--- config.mk ---
export PLATFORM = ihp-sg13g2
export DESIGN_NAME = wb_commit_buffer
export DESIGN_NICKNAME = d
export VERILOG_FILES = /design/src/rtl/pipe_pkg.sv /design/src/rtl/wb_fifo.sv /design/src/rtl/wb_commit_buffer.sv
export SDC_FILE = /design/constraint.sdc
export NUM_CORES = 1
export LEC_CHECK = 0
export BUFFER_PORTS_ARGS = -buffer_cell sg13g2_buf_2
export CORE_ASPECT_RATIO = 0.5
export CORE_MARGIN = 20
export CORE_UTILIZATION = 59
export CTS_BUF_LIST = sg13g2_buf_16
export CTS_CLUSTER_DIAMETER = 150
export DETAILED_ROUTE_END_ITERATION = 7
export GPL_TIMING_DRIVEN = 0
export PLACE_DENSITY = 0.77
export SLEW_MARGIN = 20
export SYNTH_ARGS = -nofsm -noshare
export SYNTH_HDL_FRONTEND = slang
export SYNTH_HIERARCHICAL = 1
export SYNTH_SLANG_ARGS = --single-unit
--- constraint.sdc ---
create_clock -name clk -period 1.8 [get_ports clk]
set_input_delay 0.09 -clock clk [delete_from_list [all_inputs] [get_ports clk]]
set_output_delay 0.09 -clock clk [all_outputs]
set_load 0.05 [all_outputs]
--- src/rtl/pipe_pkg.sv ---
// Shared pipeline definitions: lane geometry and the write-back bundle layout
// used by the commit buffer and the multi-port register file.
package pipe_pkg;

    localparam int PARALLEL_ORDER = 4;
    localparam int REG_ADDR_WIDTH = 5;
    localparam int REG_DATA_WIDTH = 32;
    localparam int REG_ENTRY      = 2 ** REG_ADDR_WIDTH;

    typedef struct packed {
        logic [PARALLEL_ORDER-1:0]                     lane_valid;
        logic [PARALLEL_ORDER-1:0][REG_ADDR_WIDTH-1:0] addr;
        logic [PARALLEL_ORDER-1:0][REG_DATA_WIDTH-1:0] data;
    } wb_bundle_t;

endpackage

--- src/rtl/wb_fifo.sv ---
// Synchronous FIFO of write-back bundles; exposes every slot plus an
// occupied-slot mask so the parent can build the pending-write bitmap.
module wb_fifo
    import pipe_pkg::*;
#(
    parameter int DEPTH = 4
) (
    input  logic                         clk,
    input  logic                         rst,
    input  logic                         flush,
    input  logic                         push,
    input  wb_bundle_t                   push_data,
    input  logic                         pop,
    output wb_bundle_t                   head,
    output logic                         full,
    output logic                         empty,
    output logic [$clog2(DEPTH+1)-1:0]   count,
    output wb_bundle_t [DEPTH-1:0]       entries,
    output logic [DEPTH-1:0]             entry_valid
);

    localparam int PTR_W = $clog2(DEPTH);
    localparam int CNT_W = $clog2(DEPTH + 1);

    wb_bundle_t [DEPTH-1:0] mem;
    logic [PTR_W-1:0]       wr_ptr;
    logic [PTR_W-1:0]       rd_ptr;

    assign full    = (count == CNT_W'(DEPTH));
    assign empty   = (count == '0);
    assign head    = mem[rd_ptr];
    assign entries = mem;

    always_ff @(posedge clk) begin
        if (rst || flush) begin
            wr_ptr <= '0;
            rd_ptr <= '0;
            count  <= '0;
        end else begin
            if (push) wr_ptr <= wr_ptr + 1'b1;
            if (pop)  rd_ptr <= rd_ptr + 1'b1;
            case ({push, pop})
                2'b10:   count <= count + 1'b1;
                2'b01:   count <= count - 1'b1;
                default: count <= count;
            endcase
        end
    end

    // Storage needs no reset; occupancy is tracked by the pointers and count.
    always_ff @(posedge clk) begin
        if (push && !rst && !flush) mem[wr_ptr] <= push_data;
    end

    always_comb begin
        logic [PTR_W-1:0] offset;
        entry_valid = '0;
        for (int i = 0; i < DEPTH; i++) begin
            offset         = PTR_W'(i) - rd_ptr;
            entry_valid[i] = (CNT_W'(offset) < count);
        end
    end

endmodule

--- src/rtl/wb_commit_buffer.sv ---
// Write-back commit buffer: queues result bundles and drives the register
// file write ports one bundle per cycle, exporting a pending-write bitmap.
module wb_commit_buffer
    import pipe_pkg::*;
#(
    parameter int DEPTH = 4
) (
    input  logic                                          clk,
    input  logic                                          rst,
    input  logic                                          in_valid,
    output logic                                          in_ready,
    input  logic [PARALLEL_ORDER-1:0]                     in_lane_valid,
    input  logic [PARALLEL_ORDER-1:0][REG_ADDR_WIDTH-1:0] in_addr,
    input  logic [PARALLEL_ORDER-1:0][REG_DATA_WIDTH-1:0] in_data,
    input  logic                                          hold,
    input  logic                                          flush,
    output logic [PARALLEL_ORDER-1:0]                     w_valid,
    output logic [PARALLEL_ORDER-1:0][REG_ADDR_WIDTH-1:0] w_addr,
    output logic [PARALLEL_ORDER-1:0][REG_DATA_WIDTH-1:0] w_data,
    output logic [REG_ENTRY-1:0]                          pending,
    output logic [$clog2(DEPTH+1)-1:0]                    occupancy
);

    wb_bundle_t             in_bundle;
    wb_bundle_t             head;
    wb_bundle_t [DEPTH-1:0] entries;
    logic [DEPTH-1:0]       entry_valid;
    logic                   full;
    logic                   empty;
    logic                   push;
    logic                   pop;

    assign in_bundle = {in_lane_valid, in_addr, in_data};
    assign in_ready  = !rst && !flush && !full;
    // All-zero bundles complete the handshake but are never stored.
    assign push      = in_valid && in_ready && (|in_lane_valid);
    assign pop       = !hold && !empty && !rst && !flush;

    wb_fifo #(
        .DEPTH (DEPTH)
    ) u_fifo (
        .clk         (clk),
        .rst         (rst),
        .flush       (flush),
        .push        (push),
        .push_data   (in_bundle),
        .pop         (pop),
        .head        (head),
        .full        (full),
        .empty       (empty),
        .count       (occupancy),
        .entries     (entries),
        .entry_valid (entry_valid)
    );

    always_ff @(posedge clk) begin
        if (rst) begin
            w_valid <= '0;
            w_addr  <= '0;
            w_data  <= '0;
        end else if (pop) begin
            w_valid <= head.lane_valid;
            w_addr  <= head.addr;
            w_data  <= head.data;
        end else begin
            w_valid <= '0;
        end
    end

    always_comb begin
        pending = '0;
        for (int e = 0; e < DEPTH; e++) begin
            for (int l = 0; l < PARALLEL_ORDER; l++) begin
                if (entry_valid[e] && entries[e].lane_valid[l])
                    pending[entries[e].addr[l]] = 1'b1;
            end
        end
        for (int l = 0; l < PARALLEL_ORDER; l++) begin
            if (w_valid[l]) pending[w_addr[l]] = 1'b1;
        end
    end

endmodule

==> results.py, run 1 <==
metrics = {
    "status": {
        "status": "complete, but fails checks",
        "violations": "design-rule violations, max-fanout violations, negative setup slack",
    },
    "route": {
        "drc": 16,
        "route.vias.total": 32400,
        "vias_per_cell": 6.51,
        "wl_per_cell_microns": 37.6,
        "drt_first_pass_iters": 8,
        "drt_iter0_markers": 3206,
        "wirelength_microns": 187000,
        "ant_nets": 0,
    },
    "place": {
        "place_area_sq_um": 85700,
        "globalplace.congestion": 0.730,
        "place_ws_ns": -1.21,
        "dp_hpwl_microns": 142000,
        "dp.cells": 4623,
        "portBuffers": 344,
    },
    "timing": {
        "fin_skew_ns": 0.0381,
        "clock.fmax_mhz": 448,
        "max-slew-margin-rel_pct": 77.4,
        "period_share_pct": 124,
        "tns_ns": -11.38,
        "hold-worst-slack_ns": 0.128,
        "rsz0062_at_grt": "true",
        "tightest_slew_ns": 0.566,
        "fin_crit_ns": 2.23,
        "hold_viol": 0,
        "drv_fanout": 1,
        "drv_slew": 0,
        "fin_ws_ns": -0.432,
        "setup_viol": 32,
    },
    "setup_path": {
        "reg2reg_from": "u_fifo/count[1]",
        "slowest_stage": "nor3_1",
        "ff2ff_setup_slack_ns": 0.02,
        "critPathLaunch": "u_fifo/count[1]",
        "path_common_cell": "buf_8",
        "path_delay_family": "simple AND/OR/NAND/NOR gates",
        "cp.arrival_ns": 2.14,
        "cp-endpoint": "pending[19]",
        "end_kind": "output port",
        "critical_path.max_stage_delay_ns": 0.27,
        "critPathKind": "reg2out",
        "start_kind": "flip-flop",
        "crit_path_max_fanout": 8,
        "crit_cells": 14,
        "timing.rr.end": "u_fifo/entries[165]",
        "reg2reg_depth": 15,
        "cp.required_ns": 1.71,
        "critical_path_buf_inv_count": 6,
        "path_cells": "buf_8, nand3_1, a21oi_1, or2_1, buf_8, buf_16, buf_16, nand4_1, buf_8, nor3_1, nor4_2, and4_1, nand4_1, buf_4",
    },
    "synthesis": {
        "synth.largest_area_cell": "dfrbpq_1",
        "synth_seq_area_share_pct": 49.6,
        "synth_common_cells": "767 x dfrbpq_1, 611 x mux2_1, 239 x nand2_1",
        "synth_top_area_share_pct": 49.6,
        "syn_inst": 3347,
        "ys_types": 41,
        "synth_seq_cells": 767,
        "yosys_warnings": 4,
        "syn-cell-area_sq_um": 75800,
        "synth_area_leaders": "dfrbpq_1 50%, mux2_1 15%, mux4_1 7.6%, buf_16 3.7%, a22oi_1 3.0%",
        "syn_area_per_cell_sq_um": 22.6,
        "synth_flop_cell": "dfrbpq_1",
        "synth_most_common_cell": "dfrbpq_1",
    },
    "grt": {
        "first_global_vias": 33000,
        "grt_max_degree": 17,
        "grt_antenna_before_repair": 0,
        "grt_first_pass_wirelength_microns": 265000,
        "grt_usage_pct": 14.5,
        "grt.overflow.total": 0,
    },
    "clock_tree": {
        "h-tree-depth": 4,
        "cts_tree": "done",
        "cts_buffers": 113,
        "cts_sinks": 767,
        "clk_pin_slew_ns": 0.03,
        "cts_max_path_buffers": 3,
        "insertion_delay_ns": 0.38,
        "cts.root.buffer_cell": "buf_16",
    },
    "floorplanning": {
        "initial_core_util_pct": 60.0,
        "taps": 0,
        "rows": 66,
        "core_area_sq_um": 126000,
        "die_h_microns": 293,
        "io_pins": 345,
        "die-area_sq_um": 160000,
        "die_w_microns": 547,
    },
    "job": {
        "cap_violations": 0,
    },
    "finish": {
        "fin_util_pct": 76.2,
        "fillers": 4790,
        "layout.cells.non_filler": 4975,
        "drive_above_1_share_pct": 23.2,
        "area_delta_synth_final_pct": 27.2,
        "n_antenna_cell": 0,
        "nets": 5133,
        "stdcell_area_sq_um": 96300,
    },
    "power_and_ir_drop": {
        "p_per_area_nw_per_um2": 431,
        "leakagePower_nw": 2750,
        "vdd_drop_max_mv": 10.8,
        "report.power.total_mw": 41.6,
    },
    "worst_hold_path": {
        "holdCritPathClass": "in2reg",
    },
}
==> power breakdown <==
part           switching (mW)  total, mW  internal, mW
clock                    4.99       14.1          9.11
sequential              0.375       24.7          24.3
combinational            1.22       2.80          1.58
total                    6.58       41.6          35.0
==> how the worst min path moves through the flow <==
stage               start                   to  slack, ns  cells after the start
3_3_place_gp   w_data[76]           w_data[76]       0.29                      2
4_1_cts             flush      u_fifo/count[1]       0.09                      4
2_1_floorplan  in_data[0]  u_fifo/entries[152]       0.22                      1
6_report            flush      u_fifo/count[1]       0.13                      4
5_1_grt             flush      u_fifo/count[1]       0.11                      4
3_5_place_dp    w_data[2]            w_data[2]       0.29                      2
==> state kept, by name, indices dropped and copies added, names as in the netlist <==
signal / flops
u_fifo/entries: 608
w_data: 128
w_addr: 20
w_valid: 4
u_fifo/count: 3
u_fifo/rd_ptr: 2
u_fifo/wr_ptr: 2
==> cells by family (layout without fill, tap and decap cells) <==
group	after synthesis	count (layout)	synth area share (%)
other	2	767	0.0192
buffers and inverters	467	1330	10.1
flip-flops	767	767	49.6
AO/OA/AOI/OAI	398	398	5.87
AND/OR/NAND/NOR	944	944	12.0
XOR/XNOR	6	6	0.115
multiplexers	763	763	22.3
==> routing by layer <==
layer | up-vias | wire length [microns] | part of all wire, % | track usage (%)
Metal3 | 1843 | 76900 | 41 | 22.6
Metal5 | - | 5330 | 2.9 | 0.691
Metal1 | 15400 | - | - | -
Metal2 | 14600 | 89100 | 48 | 33.5
Metal4 | 571 | 15500 | 8.3 | 2.40
==> worst register-to-register path: stages, from the launching register on <==
cell	delay, ns
dfrbpq_2	0.19
buf_8	0.08
nor2_2	0.05
buf_2	0.09
and2_1	0.09
nor3_2	0.10
and3_2	0.17
buf_8	0.09
nor2b_2	0.11
nand3_1	0.10
buf_4	0.11
buf_16	0.08
buf_16	0.09
buf_16	0.11
buf_16	0.08
mux2_1	0.15
==> repair_timing <==
item                                   CTS  global route
hold buffers                           153             0
endpoints found under the hold margin  610             0
gates resized for setup                258           130
setup endpoints to repair              731           515
pin swaps                               79            46
setup buffers                           43            59
==> cells in the final DEF, fill, tap and decap left out, types with 5 or more instances in the layout <==
master / n
mux2_1: 611
mux4_1: 152
a21o_1: 10
buf_8: 134
nand2_1: 238
buf_4: 156
nor4_2: 21
and3_1: 38
nand3_1: 33
tiehi: 767
nor2b_1: 6
a21oi_2: 73
nand4_1: 48
nand2b_1: 30
buf_16: 194
dfrbpq_2: 5
a22oi_1: 206
and4_1: 35
nand3b_1: 62
dfrbpq_1: 762
or2_1: 20
nor3_1: 88
nor2_1: 123
buf_2: 412
inv_2: 14
o21ai_1: 15
buf_1: 187
a21oi_1: 84
and2_1: 22
nor3_2: 32
nor2_2: 28
inv_1: 78
nor4_1: 32
dlygate4sd3_1: 153
a221oi_1: 9
nand2_2: 72
==> cell type report <==
type,count,area (sq um),share of cell area [%]
buffer,361,7400,7.69
clock buffer,113,5130,5.32
clock inverter,1,5.44,0.00565
inverter,93,550,0.571
multi-input combinational,2111,30800,32.0
sequential,767,37600,39.0
tie,767,5570,5.78
timing repair buffer,762,9290,9.64
Note: power is estimated with default switching activity, not from simulation.
==> inputs of run 2 (changes only) <==
- ABC_AREA: not set -> 1
==> results.py, run 2 <==
metrics = {
    "status": {
        "status": "complete, but fails checks",
        "violations": "max-fanout violations, negative setup slack",
    },
    "power_and_ir_drop": {
        "vdd_drop_max_mv": 26.1,
        "report.power.total_mw": 41.9,
        "p_per_area_nw_per_um2": 395,
        "leakagePower_nw": 2720,
    },
    "clock_tree": {
        "cts.root.buffer_cell": "buf_16",
        "cts_max_path_buffers": 3,
        "cts_buffers": 113,
        "clk_pin_slew_ns": 0.03,
        "insertion_delay_ns": 0.36,
        "h-tree-depth": 4,
        "cts_sinks": 767,
        "cts_tree": "done",
    },
    "grt": {
        "grt_antenna_before_repair": 0,
        "grt.overflow.total": 0,
        "grt_max_degree": 17,
        "grt_first_pass_wirelength_microns": 332000,
        "first_global_vias": 40900,
        "grt_usage_pct": 17.4,
    },
    "setup_path": {
        "reg2reg_from": "u_fifo/count[0]",
        "timing.rr.end": "w_addr[3]",
        "critical_path.max_stage_delay_ns": 0.22,
        "critPathKind": "reg2out",
        "reg2reg_depth": 12,
        "crit_path_max_fanout": 8,
        "path_cells": "buf_1, nor2_2, buf_8, buf_16, nor2_2, o21ai_1, buf_8, nand2_2, buf_1, nor3_2, buf_8, nand2_2, nand2_2, nor2_2, nand2_2, nor2_2, nand2_2, buf_8",
        "end_kind": "output port",
        "cp.arrival_ns": 2.12,
        "slowest_stage": "o21ai_1",
        "path_common_cell": "nand2_2",
        "start_kind": "flip-flop",
        "ff2ff_setup_slack_ns": -0.25,
        "cp.required_ns": 1.71,
    },
    "route": {
        "drt_iter0_markers": 4784,
        "ant_nets": 0,
        "vias_per_cell": 6.46,
        "wirelength_microns": 248000,
        "drc": 0,
        "route.vias.total": 45500,
        "drt_first_pass_iters": 7,
        "wl_per_cell_microns": 35.3,
    },
    "floorplanning": {
        "io_pins": 345,
        "core_area_sq_um": 133000,
        "initial_core_util_pct": 59.7,
        "die_w_microns": 560,
        "taps": 0,
        "rows": 68,
        "die_h_microns": 300,
        "die-area_sq_um": 168000,
    },
    "finish": {
        "layout_commonest_cell": "o21ai_1",
        "drive_above_1_share_pct": 24.5,
        "largest_reg_flops": 608,
        "n_antenna_cell": 0,
        "layout.cells.non_filler": 7034,
        "fin_util_pct": 79.5,
        "fillers": 5000,
        "area_delta_synth_final_pct": 33.0,
        "stdcell_area_sq_um": 106000,
        "mostFrequentLayoutCells": "1081 x o21ai_1, 1063 x nand2_1, 767 x tiehi",
        "nets": 7192,
    },
    "synthesis": {
        "synth.largest_area_cell": "dfrbpq_1",
        "syn_area_per_cell_sq_um": 15.3,
        "synth_seq_cells": 767,
        "yosys_warnings": 4,
        "synth_top_area_share_pct": 47.1,
        "synth_flop_cell": "dfrbpq_1",
        "syn-cell-area_sq_um": 79800,
        "synth_most_common_cell": "nand2_1",
        "synth_area_leaders": "dfrbpq_1 47%, o21ai_1 12%, nand2_1 11%, buf_16 3.8%, nor2_1 3.1%",
        "synth_common_cells": "1251 x nand2_1, 1081 x o21ai_1, 767 x dfrbpq_1",
        "synth_seq_area_share_pct": 47.1,
        "syn_inst": 5230,
        "ys_types": 27,
    },
    "timing": {
        "setup_viol": 558,
        "tns_ns": -42.52,
        "tightest_slew_ns": 0.550,
        "period_share_pct": 123,
        "hold-worst-slack_ns": 0.0806,
        "drv_slew": 0,
        "drv_fanout": 1,
        "clock.fmax_mhz": 453,
        "fin_ws_ns": -0.406,
        "max-slew-margin-rel_pct": 78.1,
        "fin_crit_ns": 2.21,
        "hold_viol": 0,
        "fin_skew_ns": 0.0319,
        "rsz0062_at_grt": "true",
    },
    "worst_hold_path": {
        "min_to": "u_fifo/count[0]",
        "holdCritPathClass": "in2reg",
        "hold_start": "flush",
        "whs_path_depth": 5,
    },
    "place": {
        "place_area_sq_um": 90400,
        "dp.cells": 6602,
        "globalplace.congestion": 0.666,
        "portBuffers": 344,
        "place_ws_ns": -1.54,
        "dp_hpwl_microns": 181000,
    },
    "job": {
        "cap_violations": 0,
    },
}
==> run 2: cell types whose count changed after synthesis, moves of 79 or more <==
| cell | previous run | this run |
|---|---|---|
| mux4_1 | 152 | 0 |
| a21oi_1 | 87 | 166 |
| nor3_2 | 29 | 124 |
| mux2_1 | 611 | 0 |
| nand2_2 | 71 | 198 |
| o21ai_1 | 15 | 1081 |
| nor2_1 | 145 | 341 |
| inv_1 | 78 | 367 |
| nand2_1 | 239 | 1251 |
==> run 2: repair_timing <==
action / CTS / global route
pin swaps: 73 / 129
setup buffers: 48 / 144
gates resized for setup: 459 / 499
hold buffers: 152 / 0
endpoints found under the hold margin: 590 / 0
endpoints found under the setup margin: 767 / 615
==> run 2: cell families after synthesis <==
logic type / Yosys count / share of synthesized area [%]
compound gates: 1419 / 16.5
xor+xnor: 1 / 0.0182
buf+inv: 862 / 13.5
flops: 767 / 47.1
other cells: 2 / 0.0182
simple gates: 2179 / 22.8
==> run 2: worst max path at each step <==
stage                          end  depth (start not counted)        startpoint  slack, ns
4_1_cts                pending[22]                         17  u_fifo/rd_ptr[1]      -0.36
3_5_place_dp    u_fifo/entries[84]                         17   u_fifo/count[1]      -1.54
6_report                pending[2]                         18  u_fifo/rd_ptr[0]      -0.41
3_3_place_gp            pending[2]                         16  u_fifo/rd_ptr[0]      -0.38
2_1_floorplan  u_fifo/entries[290]                         14   u_fifo/count[0]       0.04
5_1_grt                 pending[0]                         18  u_fifo/rd_ptr[0]      -0.50
==> run 2: cell type report <==
cell class / instances / area (sq um) / area share, %
buffer: 416 / 8670 / 8.18
tie: 767 / 5570 / 5.25
clock buffer: 113 / 5130 / 4.83
sequential: 767 / 37600 / 35.4
timing repair buffer: 946 / 14100 / 13.3
inverter: 425 / 2480 / 2.34
multi-input combinational: 3599 / 32600 / 30.7
clock inverter: 1 / 5.44 / 0.00513
==> run 2: worst max-delay path: cells and delay by family, from the launching register on <==
family | cells | cell delay [ns]
DFF | 1 | 0.20
buffers and inverters | 7 | 0.75
and+or+nand+nor | 10 | 0.59
AOI/OAI and AO/OA | 1 | 0.22
==> run 2: per-layer routing <==
| metal | vias to the layer above | routed length (microns) | global-route usage, % |
|---|---|---|---|
| Metal1 | 20500 | - | - |
| Metal2 | 21000 | 112000 | 40.9 |
| Metal5 | - | 3510 | 0.487 |
| Metal4 | 279 | 30100 | 2.56 |
| Metal3 | 3644 | 102000 | 27.2 |
==> run 2: power breakdown <==
| group | switching (mW) | internal, mW |
|---|---|---|
| registers | 0.456 | 24.2 |
| logic | 1.76 | 1.14 |
| clock network | 5.17 | 9.12 |
==> inputs of run 3 (changes only) <==
- CTS_CLUSTER_SIZE: not set -> 7
- PLACE_DENSITY: 0.77 -> 0.81
==> results.py, run 3 (synthesis results as in run 2) <==
metrics = {
    "finish": {
        "drive_above_1_share_pct": 24.7,
        "stdcell_area_sq_um": 104000,
        "nets": 7134,
        "area_delta_synth_final_pct": 30.5,
        "fillers": 5142,
        "mostFrequentLayoutCells": "1081 x o21ai_1, 1070 x nand2_1, 767 x tiehi",
        "largest_reg_flops": 608,
        "layout_commonest_cell": "o21ai_1",
    },
    "floorplanning": {
        "io_pins": 345,
        "initial_core_util_pct": 59.7,
        "die-area_sq_um": 168000,
        "taps": 0,
        "die_w_microns": 560,
        "die_h_microns": 300,
        "core_area_sq_um": 133000,
        "rows": 68,
    },
    "timing": {
        "setup_viol": 99,
        "rsz0062_at_grt": "true",
        "drv_slew": 0,
        "tns_ns": -7.41,
        "clock.fmax_mhz": 491,
        "fin_skew_ns": 0.0226,
        "max-slew-margin-rel_pct": 80.1,
        "hold-worst-slack_ns": 0.0695,
        "fin_crit_ns": 2.04,
        "drv_fanout": 2,
        "period_share_pct": 113,
        "fin_ws_ns": -0.238,
        "hold_viol": 0,
        "tightest_slew_ns": 0.500,
    },
    "route": {
        "wl_metal4_microns": 32400,
        "route.vias.total": 45700,
        "wirelength_microns": 248000,
        "drc": 0,
        "ant_nets": 0,
        "wl_metal2_microns": 112000,
        "drt_first_pass_iters": 5,
        "drt_iter0_markers": 5315,
        "wl_metal3_microns": 100000,
        "wl_per_cell_microns": 35.5,
        "vias_per_cell": 6.53,
    },
    "clock_tree": {
        "cts_sinks": 767,
        "clk_pin_slew_ns": 0.03,
        "cts_tree": "done",
        "cts_max_path_buffers": 3,
        "insertion_delay_ns": 0.37,
        "cts.root.buffer_cell": "buf_16",
        "h-tree-depth": 4,
        "cts_buffers": 127,
    },
    "grt": {
        "grt_antenna_before_repair": 0,
        "grt_first_pass_wirelength_microns": 342000,
        "grt_max_degree": 17,
        "grt_usage_pct": 17.9,
        "grt.overflow.total": 0,
        "first_global_vias": 42000,
    },
    "worst_hold_path": {
        "whs_path_depth": 5,
        "hold_start": "rst",
        "min_to": "u_fifo/count[0]",
        "holdCritPathClass": "in2reg",
    },
    "status": {
        "violations": "max-fanout violations, negative setup slack",
        "status": "complete, but fails checks",
    },
    "setup_path": {
        "ff2ff_setup_slack_ns": -0.14,
        "timing.rr.end": "w_data[65]",
        "start_kind": "flip-flop",
        "reg2reg_from": "u_fifo/rd_ptr[1]",
        "critPathKind": "reg2out",
        "cp.arrival_ns": 1.95,
        "critPathLaunch": "u_fifo/rd_ptr[1]",
        "end_kind": "output port",
        "reg2reg_depth": 10,
        "crit_path_max_fanout": 8,
        "cp.required_ns": 1.71,
    },
    "power_and_ir_drop": {
        "report.power.total_mw": 43.6,
        "leakagePower_nw": 2800,
        "vdd_drop_max_mv": 14.6,
        "p_per_area_nw_per_um2": 418,
    },
    "place": {
        "dp_hpwl_microns": 180000,
        "place_area_sq_um": 90400,
        "portBuffers": 344,
        "globalplace.congestion": 0.676,
    },
    "job": {
        "cap_violations": 0,
    },
}
-- run 3: changes by cell type in the layout (fill, tap and decap cells not counted), moves of 9 or more --
cell,previous run,this run
buf_1,283,239
buf_16,291,237
buf_4,137,163
buf_8,181,190
inv_1,362,374
nor2_1,293,281
nor2_2,56,68
-- run 3: critical path, stage by stage (launching register included) --
cell	delay [ns]
dfrbpq_2	0.21
nor2_2	0.08
buf_8	0.10
buf_16	0.07
nor2_2	0.03
o21ai_1	0.14
buf_8	0.13
nand2_2	0.08
buf_1	0.10
nor3_2	0.12
buf_8	0.14
nand2_2	0.06
nand2_2	0.05
nor2_2	0.03
nand2_1	0.04
nor2b_1	0.04
nand2_2	0.06
buf_8	0.10
-- run 3: timing repair --
action / in CTS / in global routing
setup endpoints to repair: 771 / 700
hold buffers: 152 / 1
pin swaps: 63 / 112
gates resized for setup: 408 / 402
setup buffers: 37 / 69
endpoints found under the hold margin: 593 / 2
-- run 3: power by group --
part / internal (mW) / switching (mW)
logic: 1.12 / 1.78
clock network: 10.4 / 5.53
registers: 24.2 / 0.460
total: 35.8 / 7.77
-- run 3: worst max path at each step --
stage | end | slack [ns] | depth (start not counted)
2_1_floorplan | u_fifo/entries[290] | 0.04 | 14
3_3_place_gp | pending[2] | -0.31 | 16
3_5_place_dp | u_fifo/entries[383] | -1.30 | 18
4_1_cts | pending[29] | -0.37 | 19
5_1_grt | pending[4] | -0.32 | 16
6_report | pending[0] | -0.24 | 17
-- run 3: metrics by stage --
stage / std cells / worst slack, ns / utilization (%)
floorplan: 5995 / 0.0391 / -
global placement: 6339 / -0.312 / 66.3
detailed placement: 6602 / -1.30 / 67.7
CTS: 6931 / -0.374 / 75.9
global route: 6991 / -0.324 / 78.0
finish: 6992 / -0.238 / 78.0
-- run 3: cell type report --
type | count | area (sq um) | area share (%)
diodes | 1 | 5.44 | 0.00523
plain buffers | 428 | 8810 | 8.46
clock buffers | 129 | 5850 | 5.62
clock inverters | 14 | 78.0 | 0.0749
inverters | 425 | 2490 | 2.39
multi-input cells | 3599 | 32600 | 31.3
flip-flops and latches | 767 | 37600 | 36.1
tie cells | 767 | 5570 | 5.35
repair buffers | 862 | 11100 | 10.7
-- run 3: routing by layer --
metal | up-vias | GRT usage [%] | share of wire, %
Metal5 | - | 0.221 | 1.2
Metal4 | 303 | 3.55 | 13
Metal3 | 3823 | 27.2 | 40
Metal2 | 21100 | 42.5 | 45
Metal1 | 20400 | - | -
